File: src/rtl/nn_pkg.sv
// Shared constants and FSM state encoding for the dense-layer MAC sequencer.
package nn_pkg;

  localparam int WIDTH         = 8;
  localparam int ACT_W         = 2 * WIDTH;
  localparam int ACC_W         = 4 * WIDTH;
  localparam int RESCALE_SHIFT = 8;

  typedef enum logic [2:0] {
    IDLE,
    FETCH,
    DRAIN,
    WRITE,
    DONE
  } state_t;

endpackage

File: src/rtl/relu_requant.sv
// ReLU followed by an arithmetic right shift and positive saturation to the
// activation width.
module relu_requant #(
  parameter int ACC_W = nn_pkg::ACC_W,
  parameter int ACT_W = nn_pkg::ACT_W
) (
  input  logic signed [ACC_W-1:0] i_acc,
  output logic signed [ACT_W-1:0] o_act
);

  import nn_pkg::RESCALE_SHIFT;

  logic signed [ACC_W-1:0] w_shift;
  logic signed [ACC_W-1:0] w_max;

  assign w_shift = i_acc >>> RESCALE_SHIFT;
  assign w_max   = {{(ACC_W-ACT_W+1){1'b0}}, {(ACT_W-1){1'b1}}};

  always_comb begin
    o_act = '0;
    if (i_acc[ACC_W-1] || (i_acc == '0)) begin
      o_act = '0;
    end else if (w_shift > w_max) begin
      o_act = {1'b0, {(ACT_W-1){1'b1}}};
    end else begin
      o_act = w_shift[ACT_W-1:0];
    end
  end

endmodule

File: src/rtl/dense_mac_sequencer.sv
// Dense layer evaluated on one shared MAC: walks (neuron, input) pairs against
// synchronous RAM/ROMs, accumulates, then writes one ReLU'd result per neuron.
module dense_mac_sequencer #(
  parameter int NEURON_NB = 32,
  parameter int IN_SIZE   = 196,
  parameter int WIDTH     = nn_pkg::WIDTH,
  localparam int IN_W = (IN_SIZE > 1) ? $clog2(IN_SIZE) : 1,
  localparam int WA_W = (NEURON_NB*IN_SIZE > 1) ? $clog2(NEURON_NB*IN_SIZE) : 1,
  localparam int NB_W = (NEURON_NB > 1) ? $clog2(NEURON_NB) : 1
) (
  input  logic                      clk,
  input  logic                      reset,
  input  logic                      start,
  output logic                      busy,
  output logic                      done,
  output logic [IN_W-1:0]           in_addr,
  input  logic signed [2*WIDTH-1:0] in_data,
  output logic [WA_W-1:0]           w_addr,
  input  logic signed [WIDTH-1:0]   w_data,
  output logic [NB_W-1:0]           b_addr,
  input  logic signed [WIDTH-1:0]   b_data,
  output logic                      out_we,
  output logic [NB_W-1:0]           out_addr,
  output logic signed [2*WIDTH-1:0] out_data
);

  import nn_pkg::*;

  localparam int AW = 2 * WIDTH;
  localparam int CW = 4 * WIDTH;

  state_t                   r_state;
  logic [IN_W-1:0]          r_k;
  logic [NB_W-1:0]          r_n;
  logic [WA_W-1:0]          r_waddr;
  logic                     r_vld;
  logic                     r_first;
  logic                     r_busy;
  logic                     r_done;
  logic                     r_we;
  logic signed [CW-1:0]     r_acc;

  logic signed [3*WIDTH-1:0] w_prod;
  logic signed [CW-1:0]      w_prod_x;
  logic signed [CW-1:0]      w_bias_x;
  logic signed [AW-1:0]      w_relu;

  assign w_prod   = in_data * w_data;
  assign w_prod_x = {{WIDTH{w_prod[3*WIDTH-1]}}, w_prod};
  assign w_bias_x = {{(3*WIDTH){b_data[WIDTH-1]}}, b_data};

  // Weight address is a running counter (n*IN_SIZE+k) rather than a multiply.
  always_ff @(posedge clk) begin
    if (reset) begin
      r_state <= IDLE;
      r_k     <= '0;
      r_n     <= '0;
      r_waddr <= '0;
      r_vld   <= 1'b0;
      r_first <= 1'b0;
      r_busy  <= 1'b0;
      r_done  <= 1'b0;
      r_we    <= 1'b0;
      r_acc   <= '0;
    end else begin
      r_done  <= 1'b0;
      r_we    <= 1'b0;
      r_vld   <= (r_state == FETCH);
      r_first <= (r_state == FETCH) && (r_k == '0);
      if (r_vld) begin
        r_acc <= r_first ? (w_bias_x + w_prod_x) : (r_acc + w_prod_x);
      end
      case (r_state)
        IDLE: begin
          if (start) begin
            r_state <= FETCH;
            r_k     <= '0;
            r_n     <= '0;
            r_waddr <= '0;
            r_busy  <= 1'b1;
          end
        end
        FETCH: begin
          r_waddr <= r_waddr + 1'b1;
          if (r_k == IN_W'(IN_SIZE-1)) begin
            r_k     <= '0;
            r_state <= DRAIN;
          end else begin
            r_k <= r_k + 1'b1;
          end
        end
        DRAIN: begin
          r_state <= WRITE;
          r_we    <= 1'b1;
        end
        WRITE: begin
          if (r_n == NB_W'(NEURON_NB-1)) begin
            r_state <= DONE;
            r_done  <= 1'b1;
          end else begin
            r_n     <= r_n + 1'b1;
            r_k     <= '0;
            r_state <= FETCH;
          end
        end
        DONE: begin
          r_state <= IDLE;
          r_busy  <= 1'b0;
        end
        default: r_state <= IDLE;
      endcase
    end
  end

  relu_requant #(
    .ACC_W(CW),
    .ACT_W(AW)
  ) u_relu (
    .i_acc(r_acc),
    .o_act(w_relu)
  );

  assign busy     = r_busy;
  assign done     = r_done;
  assign out_we   = r_we;
  assign out_addr = r_n;
  assign out_data = w_relu;
  assign in_addr  = r_k;
  assign w_addr   = r_waddr;
  assign b_addr   = r_n;

endmodule

File: config.mk
export PLATFORM = asap7
export DESIGN_NAME = dense_mac_sequencer
export DESIGN_NICKNAME = d
export VERILOG_FILES = /design/src/rtl/nn_pkg.sv /design/src/rtl/relu_requant.sv /design/src/rtl/dense_mac_sequencer.sv
export SDC_FILE = /design/constraint.sdc
export NUM_CORES = 1
export LEC_CHECK = 0
export BUFFER_PORTS_ARGS = -buffer_cell BUFx2_ASAP7_75t_R
export CAP_MARGIN = 10
export CORE_MARGIN = 1
export CORE_UTILIZATION = 40
export CORNER = TC
export CTS_CLUSTER_SIZE = 16
export DETAILED_ROUTE_END_ITERATION = 16
export HOLD_SLACK_MARGIN = 8.0
export PLACE_DENSITY_LB_ADDON = 0.15
export SYNTH_ARGS = -nofsm -noshare
export SYNTH_HDL_FRONTEND = slang
export SYNTH_SLANG_ARGS = --single-unit
File: constraint.sdc
# times in ps, capacitances in fF
create_clock -name clk -period 2170 [get_ports clk]
set_clock_uncertainty 20 [all_clocks]
set_input_delay 434 -clock clk [delete_from_list [all_inputs] [get_ports clk]]
set_output_delay 434 -clock clk [all_outputs]
set_load 2 [all_outputs]
### Word level (Yosys, flattened, before mapping)

Cells that the tools add are included.

* add/subtract/negate cells: 5
* reduce and logical (&&, ||, !) cells: 15
* $mul: 1
* bitwise gates (word level): 1
* magnitude comparators: 1
* mux-type cells: 20
* equality and inequality tests: 9

Operators by type and width (number)
* 32-bit by 24-bit adder with 32-bit output: 1
* 32-bit logical NOT: 1
* 16-bit 2-to-1 mux: 2
* 32-bit 2-to-1 mux: 1
* 13-bit one-hot mux with 2 select lines: 1
* 8-bit by 24-bit adder with 25-bit output: 1
* 24-bit by 16-bit greater-than comparator with 1-bit output (second input constant): 1
* 16-bit by 8-bit multiplier with 24-bit output: 1
* 8-bit 2-to-1 mux: 3
* 8-bit one-hot mux with 3 select lines: 1
* 13-bit by 1-bit adder with 13-bit output (second input constant): 1
* 13-bit 2-to-1 mux: 1
* 3-bit one-hot mux with 4 select lines: 1
* 5-bit 2-to-1 mux: 2
* 5-bit one-hot mux with 2 select lines: 1
* 3-bit 2-to-1 mux: 3
* 8-bit by 1-bit adder with 8-bit output (second input constant): 1
* 8-bit == test (second input constant): 1
* 8-bit logical NOT: 1
* 3-bit by 2-bit == test with 1-bit output (second input constant): 2
* 2-bit AND reduction: 3
* 3-bit AND reduction: 2
* 2-bit nonzero test: 3
* 5-bit by 1-bit adder with 5-bit output (second input constant): 1
* other kinds (13): 16

* logic and storage cells: 62
* register bits: 66
* output and inout bits: 50

### Logic depth before layout (Yosys ltp)

Gate-level depths: netlist (run 1).

* depth in word-level cells: 3
* depth in mapped cells: 27

### Cells and area by module

From an unflattened synthesis (run 1), not the netlist that was laid out.

* cell total of the unflattened synthesis: 1472
* area, all modules: 165.381 µm²

Modules (own cells, without submodules)
* dense_mac_sequencer: times used 1, area an instance 163.136 µm², cells each 1448
* relu_requant: times used 1, area an instance 2.245 µm², cells each 24

### Worst setup path after synthesis (run 1)

No wires, ideal clock.

* path type: input to register
* start point: input port in_data[0]
* end point: register r_acc[31]
* buffers on the path: 1
* stages on the path: 26
* slack: 785.6 ps
* arrival: 1344.2 ps
* cell sequence: BUFx2 -> AND2x2 -> FAx1 -> INVx1 -> FAx1 -> XOR2x2 -> FAx1 -> INVx1 -> FAx1 -> FAx1 -> INVx1 -> FAx1 -> INVx1 -> OA211x2 -> AO21x1 -> OR4x1 -> MAJx2 -> OA211x2 -> AOI211x1 -> OA211x2 -> AOI221x1 -> OA21x2 -> AO22x1 -> OR3x1 -> AOI21x1 -> OA211x2

* longest elaborated chain between the ends: 3
* elaborated cells on any way between the ends: 4

Ends and longest elaborated chain
* start, declared: RTL line dense_mac_sequencer.sv:17 `input logic signed [2*WIDTH-1:0] in_data,`
* 16-bit by 8-bit multiplier with 24-bit output *: RTL line dense_mac_sequencer.sv:48 `assign w_prod = in_data * w_data;`
* 32-bit by 24-bit adder with 32-bit output / 8-bit by 24-bit adder with 25-bit output (equally long branches): RTL line dense_mac_sequencer.sv:71 `r_acc <= r_first ? (w_bias_x + w_prod_x) : (r_acc + w_prod_x);`
* 32-bit 2-to-1 mux *: RTL line dense_mac_sequencer.sv:71
* end signal, assigned: RTL line dense_mac_sequencer.sv:71
* end, declared: RTL line dense_mac_sequencer.sv:41 `logic signed [CW-1:0] r_acc;`

Mark *: on every way between the ends. The rest lies on a longest branch, timed or not.
A chain may end at the register's enable or synchronous reset.

### Final worst setup path (run 1)

* start point: input port w_data[7]
* end point: register r_acc[28]

* longest elaborated chain between the ends: 3
* elaborated cells on any way between the ends: 4

Ends and longest elaborated chain
* start, declared: RTL line dense_mac_sequencer.sv:19 `input logic signed [WIDTH-1:0] w_data,`
* 16-bit by 8-bit multiplier with 24-bit output *: RTL line dense_mac_sequencer.sv:48
* 32-bit by 24-bit adder with 32-bit output / 8-bit by 24-bit adder with 25-bit output (equally long branches): RTL line dense_mac_sequencer.sv:71
* 32-bit 2-to-1 mux *: RTL line dense_mac_sequencer.sv:71

Marked as above.

==> flow_summary.json, run 1 <==
{
  "status": "complete, no violations",
  "clockBufferDepth": 2,
  "io-pin-count": 85,
  "min_path_type": "reg -> reg",
  "power.leakage_nw": 131,
  "wl_m2_um": 1450,
  "antennaDiodeCount": 0,
  "grt_max_degree": 42,
  "worstSetupStartpoint": "w_data[7]",
  "regArea_um2": 19.2,
  "hpwl_um": 2510,
  "required_ps": 2209,
  "synth-seq-cells": 66,
  "nFillCells": 2091,
  "dpl_cell_area_um2": 162,
  "rrSetupSlack_ps": 1388,
  "cts_resized": 0,
  "fin_util": 0.421,
  "finalSetupTns_ps": 0,
  "drt_iter0_drc": 145,
  "tightest_slew_ps": 233,
  "route.detailed.drc": 0,
  "clkTransAtPathRegs_ps": 25,
  "wl_m3_um": 1490,
  "fin_ws_ps": 727,
  "peakVddDrop_v": 0.00200,
  "syn_inst": 1401,
  "syn_nets": 1539,
  "finalSetupViolations": 0,
  "wl_per_cell_um": 2.01,
  "grt_overflow": 0,
  "syn-cell-area_um2": 158,
  "cts_tree": "built",
  "worstReg2RegStart": "r_acc[0]$_SDFFE_PP0P_",
  "yosysWarningCount": 1,
  "multi_input_area_um2": 122,
  "p_total_w": 0.000765,
  "fmax_mhz": 693,
  "reg2reg_depth": 25,
  "regToRegEndpoint": "r_acc[31]$_SDFFE_PP0P_",
  "viasPerCell": 7.09,
  "dr.pass1.iters": 4,
  "cts_root_buf": "BUFx4",
  "area_growth_pct": 3.84,
  "htreeDepth": 3,
  "nets": 1548,
  "yosysUniqueCellTypes": 46,
  "num_vias": 11100,
  "core-area_um2": 391,
  "path_class": "in -> reg",
  "dr_wl_m4_um": 132,
  "avgSynthCellArea_um2": 0.113,
  "final_cell_area_um2": 164,
  "synthArstFlopShare": 0,
  "cts.sinks": 66,
  "grt_pass1_wl_um": 5150,
  "critPathLaunchType": "input pin",
  "synthFlopType": "DFFHQNx1",
  "max_slew_margin": 0.273,
  "post-cts-setup-buffer-count": 0,
  "end_kind": "register",
  "worst_ep_arrival_time_ps": 1482,
  "holdBufCountCts": 0,
  "drive_gt1_frac": 0.393,
  "hold_viol": 0,
  "gp_congestion": 0.540,
  "crit_end": "r_acc[28]$_SDFFE_PP0P_",
  "grt_pass1_vias": 10300,
  "cp_max_fo": 25,
  "place_worst_setup_slack_ps": 656,
  "die_w_um": 21.9,
  "slew_viol_final": 0,
  "ant_nets": 0,
  "dieHeight_um": 21.9,
  "cts_buffers": 9,
  "fin_crit_ps": 1443,
  "rsz0062_at_grt": "no",
  "timing.final.crit_share": 0.665,
  "clk_latency_ps": 66,
  "cap_violations": 0,
  "rows": 73,
  "p_per_area_nw_per_um2": 4660,
  "track_usage": 0.0802,
  "initial_core_util": 0.405,
  "yosysSeqAreaShare": 0.122,
  "numPortBuffers": 83,
  "die_area_um2": 479,
  "wirelength_um": 3130
}
layout make-up:
type                    count  share of cell area
inverters                 231              0.0616
clock inverters             3             0.00186
clock buffers              13              0.0109
well taps                 146              0.0259
tie cells                   1            0.000266
flip-flops and latches     66               0.117
repair buffers             85              0.0379
multi-input cells        1016               0.745
power by group:
| group | leakage (nW) | internal [W] | switching (W) |
|---|---|---|---|
| Clock | 2.75 | 0.0000164 | 0.0000149 |
| Combinational | 114 | 0.000344 | 0.000338 |
| Sequential | 14.6 | 0.0000437 | 0.00000866 |
| Total | 131 | 0.000404 | 0.000362 |
placed cells by master, fill, tap and decap left out, drive strengths merged, types with 6 or more instances in the layout:
cell and instances:
BUF 98, AO32 9, OR3 47, AO21 70, OR2 27, OA211 42, OR4 20, OAI21 23
AND3 54, XNOR2 110, XOR2 41, OA31 8, AND2 143, INV 234, MAJ 29, AOI21 33
AND4 19, FA 103, OA21 47, NAND2 99, DFFHQN 66, OAI22 6, NOR2 42, AOI211 6
cells by family after synthesis:
family / after synthesis / synth area share
DFF: 66 / 0.122
adders and majority gates: 132 / 0.157
other: 1 / 0.000276
and+or+nand+nor: 468 / 0.269
AOI/OAI and AO/OA: 265 / 0.194
buffers and inverters: 318 / 0.105
xor gates and xnor gates: 151 / 0.154
layer usage:
metal	GRT usage	share of wire	up-vias
M7	0	0	-
M6	0	0	0
M5	0.0144	0.019	0
M4	0.00969	0.042	54
M3	0.156	0.48	356
M2	0.210	0.46	6353
M1	-	-	4311
synth_stat cells, drive strengths merged (19+ instances only):
cell	n	share of area
AND2	143	0.079
AND3	54	0.030
AND4	19	0.012
AO21	70	0.039
AOI21	33	0.024
BUF	87	0.041
DFFHQN	66	0.12
FA	103	0.13
INV	231	0.064
MAJ	29	0.024
NAND2	99	0.055
NOR2	42	0.024
OA21	47	0.030
OA211	42	0.031
OAI21	23	0.017
OR2	27	0.015
OR3	47	0.026
OR4	20	0.013
XNOR2	110	0.11
XOR2	41	0.042
state kept, by name, indices dropped and copies added, names as in the netlist:
signal,cells
in_addr,8
b_addr,5
r_acc,32
done,1
busy,1
r_first,1
r_vld,1
r_state,3
w_addr,13
out_we,1
critical path, stage by stage:
cell	delay [ps]
BUFx2	22
INVx1	80
NOR2x1	45
FAx1	48
INVx1	20
FAx1	42
INVx1	19
FAx1	41
INVx1	19
FAx1	160
XOR2x2	67
NAND2x1	14
OR3x1	32
OA21x2	31
OA21x2	31
AO21x1	24
OAI21x1	9
AO32x1	109
XOR2x2	52
NAND2x1	13
OA21x2	32
OR5x1	53
AND5x1	27
OR3x2	33
through the flow:
stage	hold slack, ps	cells
6_report	49.3	1561
5_1_grt	51.7	1561
4_1_cts	49.4	1561
3_3_place_gp	48.9	1545
3_5_place_dp	49.7	1545
2_1_floorplan	46.2	1401
how the worst min path moves through the flow:
stage	cells after the start	slack [ps]	endpoint	from
2_1_floorplan	2	46	b_addr[2]$_SDFFE_PP0P_	b_addr[2]$_SDFFE_PP0P_
3_3_place_gp	2	49	b_addr[2]$_SDFFE_PP0P_	b_addr[2]$_SDFFE_PP0P_
3_5_place_dp	2	50	b_addr[2]$_SDFFE_PP0P_	b_addr[2]$_SDFFE_PP0P_
4_1_cts	2	49	b_addr[2]$_SDFFE_PP0P_	b_addr[2]$_SDFFE_PP0P_
5_1_grt	2	52	b_addr[2]$_SDFFE_PP0P_	b_addr[2]$_SDFFE_PP0P_
6_report	2	49	b_addr[2]$_SDFFE_PP0P_	b_addr[2]$_SDFFE_PP0P_
No activity file was read; power rests on OpenSTA's default activity.
==> inputs of run 2 (changes only) <==
==> constraint.sdc (replaced) <==
# times in ps, capacitances in fF
create_clock -name clk -period 1270 [get_ports clk]
set_clock_uncertainty 20 [all_clocks]
set_input_delay 254 -clock clk [delete_from_list [all_inputs] [get_ports clk]]
set_output_delay 254 -clock clk [all_outputs]
set_load 2 [all_outputs]
==> run 2 against run 1 <==
Compared with the run above:
- routed wire length is 1.5% lower
- combinational power is 70% higher
- global-route usage is 0.13 points lower
- first-iteration DRC count is 90% higher
- critical path depth is 1 lower
- critical endpoint unchanged
- via count is 0.53% lower
- critical path type unchanged
- count of clock-buffer cells in the layout is 1 higher
- die area stayed put
- sequential share of layout area is 0.10 points lower
- cell count is 0.70% higher
- largest power group unchanged
- clock power is 100% higher
- total power is 72% higher
==> flow_summary.json, run 2 (same netlist as run 1, synthesis figures left out) <==
{
  "status": "complete, no violations",
  "cp_max_fo": 11,
  "antennaDiodeCount": 0,
  "viasPerCell": 7.01,
  "die_area_um2": 479,
  "post-cts-setup-buffer-count": 0,
  "end_kind": "register",
  "power.leakage_nw": 133,
  "cts_resized": 0,
  "slew_viol_final": 0,
  "wl_m3_um": 1470,
  "required_ps": 1301,
  "die_w_um": 21.9,
  "timing.final.crit_share": 0.914,
  "largest_reg_flops": 32,
  "p_switching_w": 0.000615,
  "grt_pass1_vias": 10300,
  "worst_ep_arrival_time_ps": 1192,
  "fin_ws_ps": 109,
  "ant_nets": 0,
  "dr.max_layer_used": "M5",
  "wl_per_cell_um": 1.96,
  "grt_max_degree": 42,
  "holdPathStages": 2,
  "hpwl_um": 2570,
  "holdBufCountCts": 0,
  "cts_tree": "built",
  "regToRegEndpoint": "r_acc[31]$_SDFFE_PP0P_",
  "track_usage": 0.0789,
  "drt_iter0_drc": 276,
  "place_worst_setup_slack_ps": -35.4,
  "clockBufferDepth": 2,
  "finalSetupTns_ps": 0,
  "rrSetupSlack_ps": 488,
  "min_path_type": "reg -> reg",
  "min_from": "b_addr[2]$_SDFFE_PP0P_",
  "cts_root_buf": "BUFx4",
  "max_slew_margin": 0.321,
  "dr.pass1.iters": 4,
  "nets": 1559,
  "layout.cells.non_filler": 1572,
  "drive_gt1_frac": 0.398,
  "htreeDepth": 3,
  "dieHeight_um": 21.9,
  "clkTransAtPathRegs_ps": 24,
  "critPathLaunchType": "input pin",
  "holdWs_ps": 49.4,
  "wl_m2_um": 1400,
  "seqPwrFrac": 0.068,
  "nFillCells": 2113,
  "gp_congestion": 0.550,
  "rsz0062_at_grt": "no",
  "path_class": "in -> reg",
  "fin_crit_ps": 1161,
  "intPower_w": 0.000703,
  "tightest_slew_ps": 217,
  "max_stage_delay_ps": 136,
  "dp_cells": 1554,
  "io-pin-count": 85,
  "wirelength_um": 3080,
  "rows": 73,
  "route.detailed.drc": 0,
  "final_cell_mix": "229 x INVx1, 143 x AND2x2, 103 x XNOR2x2, 103 x FAx1, 97 x NAND2x1",
  "sw_frac_of_total": 0.467,
  "peakVddDrop_v": 0.00288,
  "reg2reg_depth": 25,
  "layout_commonest_cell": "INVx1",
  "cap_violations": 0,
  "clk_latency_ps": 64,
  "grt_overflow": 0,
  "finalSetupViolations": 0,
  "grt_pass1_wl_um": 5070,
  "clkPwrFrac": 0.048,
  "fmax_mhz": 862,
  "numPortBuffers": 83,
  "top_register": "r_acc",
  "cts.sinks": 66,
  "dr_wl_m4_um": 142,
  "fin_util": 0.425,
  "cp_slowest_cell": "FAx1",
  "initial_core_util": 0.405,
  "pwr-share-comb": 0.884,
  "core-area_um2": 391,
  "cts_buffers": 9,
  "p_per_area_nw_per_um2": 7940,
  "worstReg2RegStart": "r_acc[0]$_SDFFE_PP0P_",
  "cp_cell_sequence": "BUFx2 > INVx1 > NOR2x1 > FAx1 > INVx1 > FAx1 > INVx1 > FAx1 > INVx1 > FAx1 > XOR2x2 > AO32x1 > AO21x1 > AO21x1 > XOR2x2 > XNOR2x2 > OA211x2 > OR5x2 > NAND2x2 > OA21x2 > OR5x1 > AND5x1 > OR3x2",
  "holdPathEnd": "b_addr[2]$_SDFFE_PP0P_",
  "num_vias": 11000,
  "area_growth_pct": 4.76,
  "hold_viol": 0
}
[run 2: cell count changes in the layout (fill, tap and decap cells not counted)]
cell,before,now
BUFx24,1,2
BUFx4f,2,0
BUFx10,1,3
INVx6,2,1
BUFx3,2,13
[run 2: through the flow]
stage / power [W] / instance area (um2)
floorplan: 0.00117 / 158
finish: 0.00132 / 166
global placement: 0.00125 / 163
global route: 0.00138 / 166
CTS: 0.00132 / 166
detailed placement: 0.00126 / 163
[run 2: layer usage]
metal	vias up	GRT usage
M3	388	0.155
M5	0	0.0153
M1	4333	-
M4	61	0.0102
M2	6233	0.203
M6	0	0
M7	-	0
[run 2: power groups by stage]
stage	clock (W)	sequential [W]	combinational [W]
2_1_floorplan	0	0.0000839	0.00108
3_3_place_gp	0	0.0000923	0.00116
3_5_place_dp	0	0.0000921	0.00116
4_1_cts	0.0000644	0.0000894	0.00117
5_1_grt	0.0000665	0.0000903	0.00122
6_report	0.0000634	0.0000897	0.00116
[run 2: worst max path at each step]
stage               startpoint  depth (start not counted)                     end
floorplan           in_data[0]                         26  r_acc[31]$_SDFFE_PP0P_
global placement     w_data[2]                         26  r_acc[31]$_SDFFE_PP0P_
detailed placement   w_data[2]                         26  r_acc[31]$_SDFFE_PP0P_
CTS                  w_data[2]                         26  r_acc[31]$_SDFFE_PP0P_
global route         w_data[2]                         27  r_acc[31]$_SDFFE_PP0P_
finish               w_data[7]                         23  r_acc[28]$_SDFFE_PP0P_
[run 2: cell type report]
cell class / instances / area (um2) / share of cell area
sequential: 66 / 19.2 / 0.116
tie: 1 / 0.0437 / 0.000264
tap: 146 / 4.26 / 0.0257
timing repair buffer: 96 / 7.19 / 0.0433
multi-input combinational: 1016 / 122 / 0.738
clock buffer: 14 / 2.41 / 0.0145
inverter: 231 / 10.1 / 0.0611
clock inverter: 2 / 0.190 / 0.00114
[run 2: critical path: cells and delay by family]
family / cells / cell delay (ps)
xor+xnor: 3 / 165
simple gates: 6 / 191
compound gates: 5 / 180
buf+inv: 5 / 123
fa+ha+maj: 4 / 269
==> inputs of run 3 (changes only) <==
--- a/config.mk
+++ b/config.mk
@@ -10,6 +10,8 @@
 export CORE_MARGIN = 1
 export CORE_UTILIZATION = 40
 export CORNER = TC
+export CTS_BUF_LIST = BUFx8_ASAP7_75t_R
+export CTS_CLUSTER_DIAMETER = 50
 export CTS_CLUSTER_SIZE = 16
 export DETAILED_ROUTE_END_ITERATION = 16
 export HOLD_SLACK_MARGIN = 8.0
==> run 3 against run 2 <==
Compared with the run above:
- die area stayed put
- worst hold slack better by 0.30 ps
- critical path depth stayed put
- largest power group unchanged
==> flow_summary.json, run 3 (same netlist as run 1, synthesis figures left out) <==
{
  "gr-usage-m3": 0.155,
  "grtUsagem4": 0.0102,
  "crit_family": "adder cells",
  "cts_buffers": 9,
  "route.detailed.drc": 0,
  "dr.pass1.iters": 4,
  "dp_cells": 1554,
  "clk_latency_ps": 54,
  "max_stage_delay_ps": 136,
  "timing.final.crit_share": 0.922,
  "sw_frac_of_total": 0.471,
  "cp.buffers_inverters": 5,
  "required_ps": 1291,
  "power.leakage_nw": 132,
  "max_slew_margin": 0.319,
  "htreeDepth": 3,
  "final_cell_area_um2": 165,
  "layout_commonest_cell": "INVx1",
  "nFillCells": 2115,
  "end_kind": "register",
  "drt_iter0_drc": 262,
  "p_per_area_nw_per_um2": 7890,
  "grt_pass1_vias": 10300,
  "clkPwrFrac": 0.040,
  "slew_viol_final": 0,
  "holdPathStages": 2,
  "top_usage_layer": "M2",
  "path_class": "in -> reg",
  "viasPerCell": 6.97,
  "peakVddDrop_v": 0.00287,
  "nets": 1559,
  "wl_per_cell_um": 1.96,
  "reg2reg_depth": 25,
  "worst_ep_arrival_time_ps": 1191,
  "hold_viol": 0,
  "p_total_w": 0.00131,
  "cp_cell_sequence": "BUFx2 > INVx1 > NOR2x1 > FAx1 > INVx1 > FAx1 > INVx1 > FAx1 > INVx1 > FAx1 > XOR2x2 > AO32x1 > AO21x1 > AO21x1 > XOR2x2 > XNOR2x2 > OA211x2 > OR5x2 > NAND2x2 > OA21x2 > OR5x1 > AND5x1 > OR3x2",
  "fmax_mhz": 854,
  "p_switching_w": 0.000615,
  "die_area_um2": 479,
  "final_cell_mix": "229 x INVx1, 143 x AND2x2, 103 x XNOR2x2, 103 x FAx1, 97 x NAND2x1",
  "num_vias": 10900,
  "gp_congestion": 0.550,
  "rsz0062_at_grt": "no",
  "post-cts-setup-buffer-count": 0,
  "cts_tree": "built",
  "die_w_um": 21.9,
  "finalSetupViolations": 0,
  "dpl_cell_area_um2": 163,
  "antennaDiodeCount": 0,
  "cp_slowest_cell": "FAx1",
  "regToRegEndpoint": "r_acc[31]$_SDFFE_PP0P_",
  "min_path_type": "reg -> reg",
  "dieHeight_um": 21.9,
  "grt_pass1_wl_um": 5070,
  "clkTransAtPathRegs_ps": 16,
  "rows": 73,
  "cts_root_buf": "BUFx8",
  "cts_resized": 0,
  "holdBufCountCts": 0,
  "io-pin-count": 85,
  "fin_util": 0.423,
  "largest_reg_flops": 32,
  "initial_core_util": 0.405,
  "tightest_slew_ps": 218,
  "core-area_um2": 391,
  "layout.cells.non_filler": 1572,
  "status": "complete, no violations",
  "cp_max_fo": 11,
  "pwr-share-comb": 0.891,
  "rrSetupSlack_ps": 491,
  "seqPwrFrac": 0.069,
  "min_from": "b_addr[2]$_SDFFE_PP0P_",
  "area_growth_pct": 4.46,
  "fin_crit_ps": 1171,
  "holdPathEnd": "b_addr[2]$_SDFFE_PP0P_",
  "clockBufferDepth": 2,
  "numPortBuffers": 83,
  "grt_max_degree": 42,
  "cts.sinks": 66,
  "top_register": "r_acc",
  "critPathLaunchType": "input pin",
  "wirelength_um": 3080,
  "use_m2": 0.203,
  "worstReg2RegStart": "r_acc[0]$_SDFFE_PP0P_",
  "ant_nets": 0,
  "intPower_w": 0.000690,
  "drive_gt1_frac": 0.398,
  "grt_overflow": 0,
  "cap_violations": 0,
  "track_usage": 0.0789,
  "hpwl_um": 2570
}
==> run 3: cell count changes in the layout (fill, tap and decap cells not counted), sizes merged <==
| cell | change |
|---|---|
| BUF | -5 |
| INV | +5 |
==> run 3: final cells by class <==
type                    instances  area [um2]  area share
clock buffers                   9        1.57     0.00952
multi-input cells            1016         122       0.740
well taps                     146        4.26      0.0257
flip-flops and latches         66        19.2       0.116
inverters                     231        10.1      0.0613
tie cells                       1      0.0437    0.000264
repair buffers                 96        7.19      0.0435
clock inverters                 7       0.539     0.00326
==> run 3: how the worst max path moves through the flow <==
| stage | start | end | cells past startpoint |
|---|---|---|---|
| detailed placement | w_data[2] | r_acc[31]$_SDFFE_PP0P_ | 26 |
| global placement | w_data[2] | r_acc[31]$_SDFFE_PP0P_ | 26 |
| global route | w_data[2] | r_acc[31]$_SDFFE_PP0P_ | 27 |
| floorplan | in_data[0] | r_acc[31]$_SDFFE_PP0P_ | 26 |
| CTS | w_data[2] | r_acc[31]$_SDFFE_PP0P_ | 26 |
| finish | w_data[7] | r_acc[28]$_SDFFE_PP0P_ | 23 |
==> run 3: routing by layer <==
layer	part of all wire	routed length (um)
M2	0.46	1410
M3	0.48	1470
M4	0.044	134
M5	0.021	65
M6	0	0
M7	0	0
==> run 3: worst register-to-register path, stage by stage (launching register included) <==
cell      delay [ps]
DFFHQNx1          66
NOR2x1            22
FAx1              19
INVx1             17
FAx1              19
INVx1             19
FAx1              19
INVx1             17
FAx1              25
FAx1              39
INVx1             21
FAx1              32
INVx1             25
OA211x2           37
AO21x1            22
OR4x1             41
MAJx2             32
OA211x2           35
AOI211x1          16
OA211x2           37
AOI221x1          29
OA21x2            40
AO22x1            37
OR3x1             33
AOI21x1           12
OA211x2           33
==> run 3: power groups by stage <==
stage	Sequential (W)	Clock (W)	Combinational, W
finish	0.0000903	0.0000518	0.00116
global route	0.0000909	0.0000548	0.00122
CTS	0.0000901	0.0000527	0.00117
detailed placement	0.0000921	0	0.00116
global placement	0.0000923	0	0.00116
floorplan	0.0000839	0	0.00108
==> run 3: through the flow <==
step	setup TNS (ps)	worst slack [ps]	hold WS [ps]
6_report	0	99.4	49.7
5_1_grt	0	61.5	52.2
4_1_cts	0	26.7	49.4
3_5_place_dp	-88.0	-35.4	49.3
3_3_place_gp	-65.9	-30.4	48.8
2_1_floorplan	0	65.6	46.2
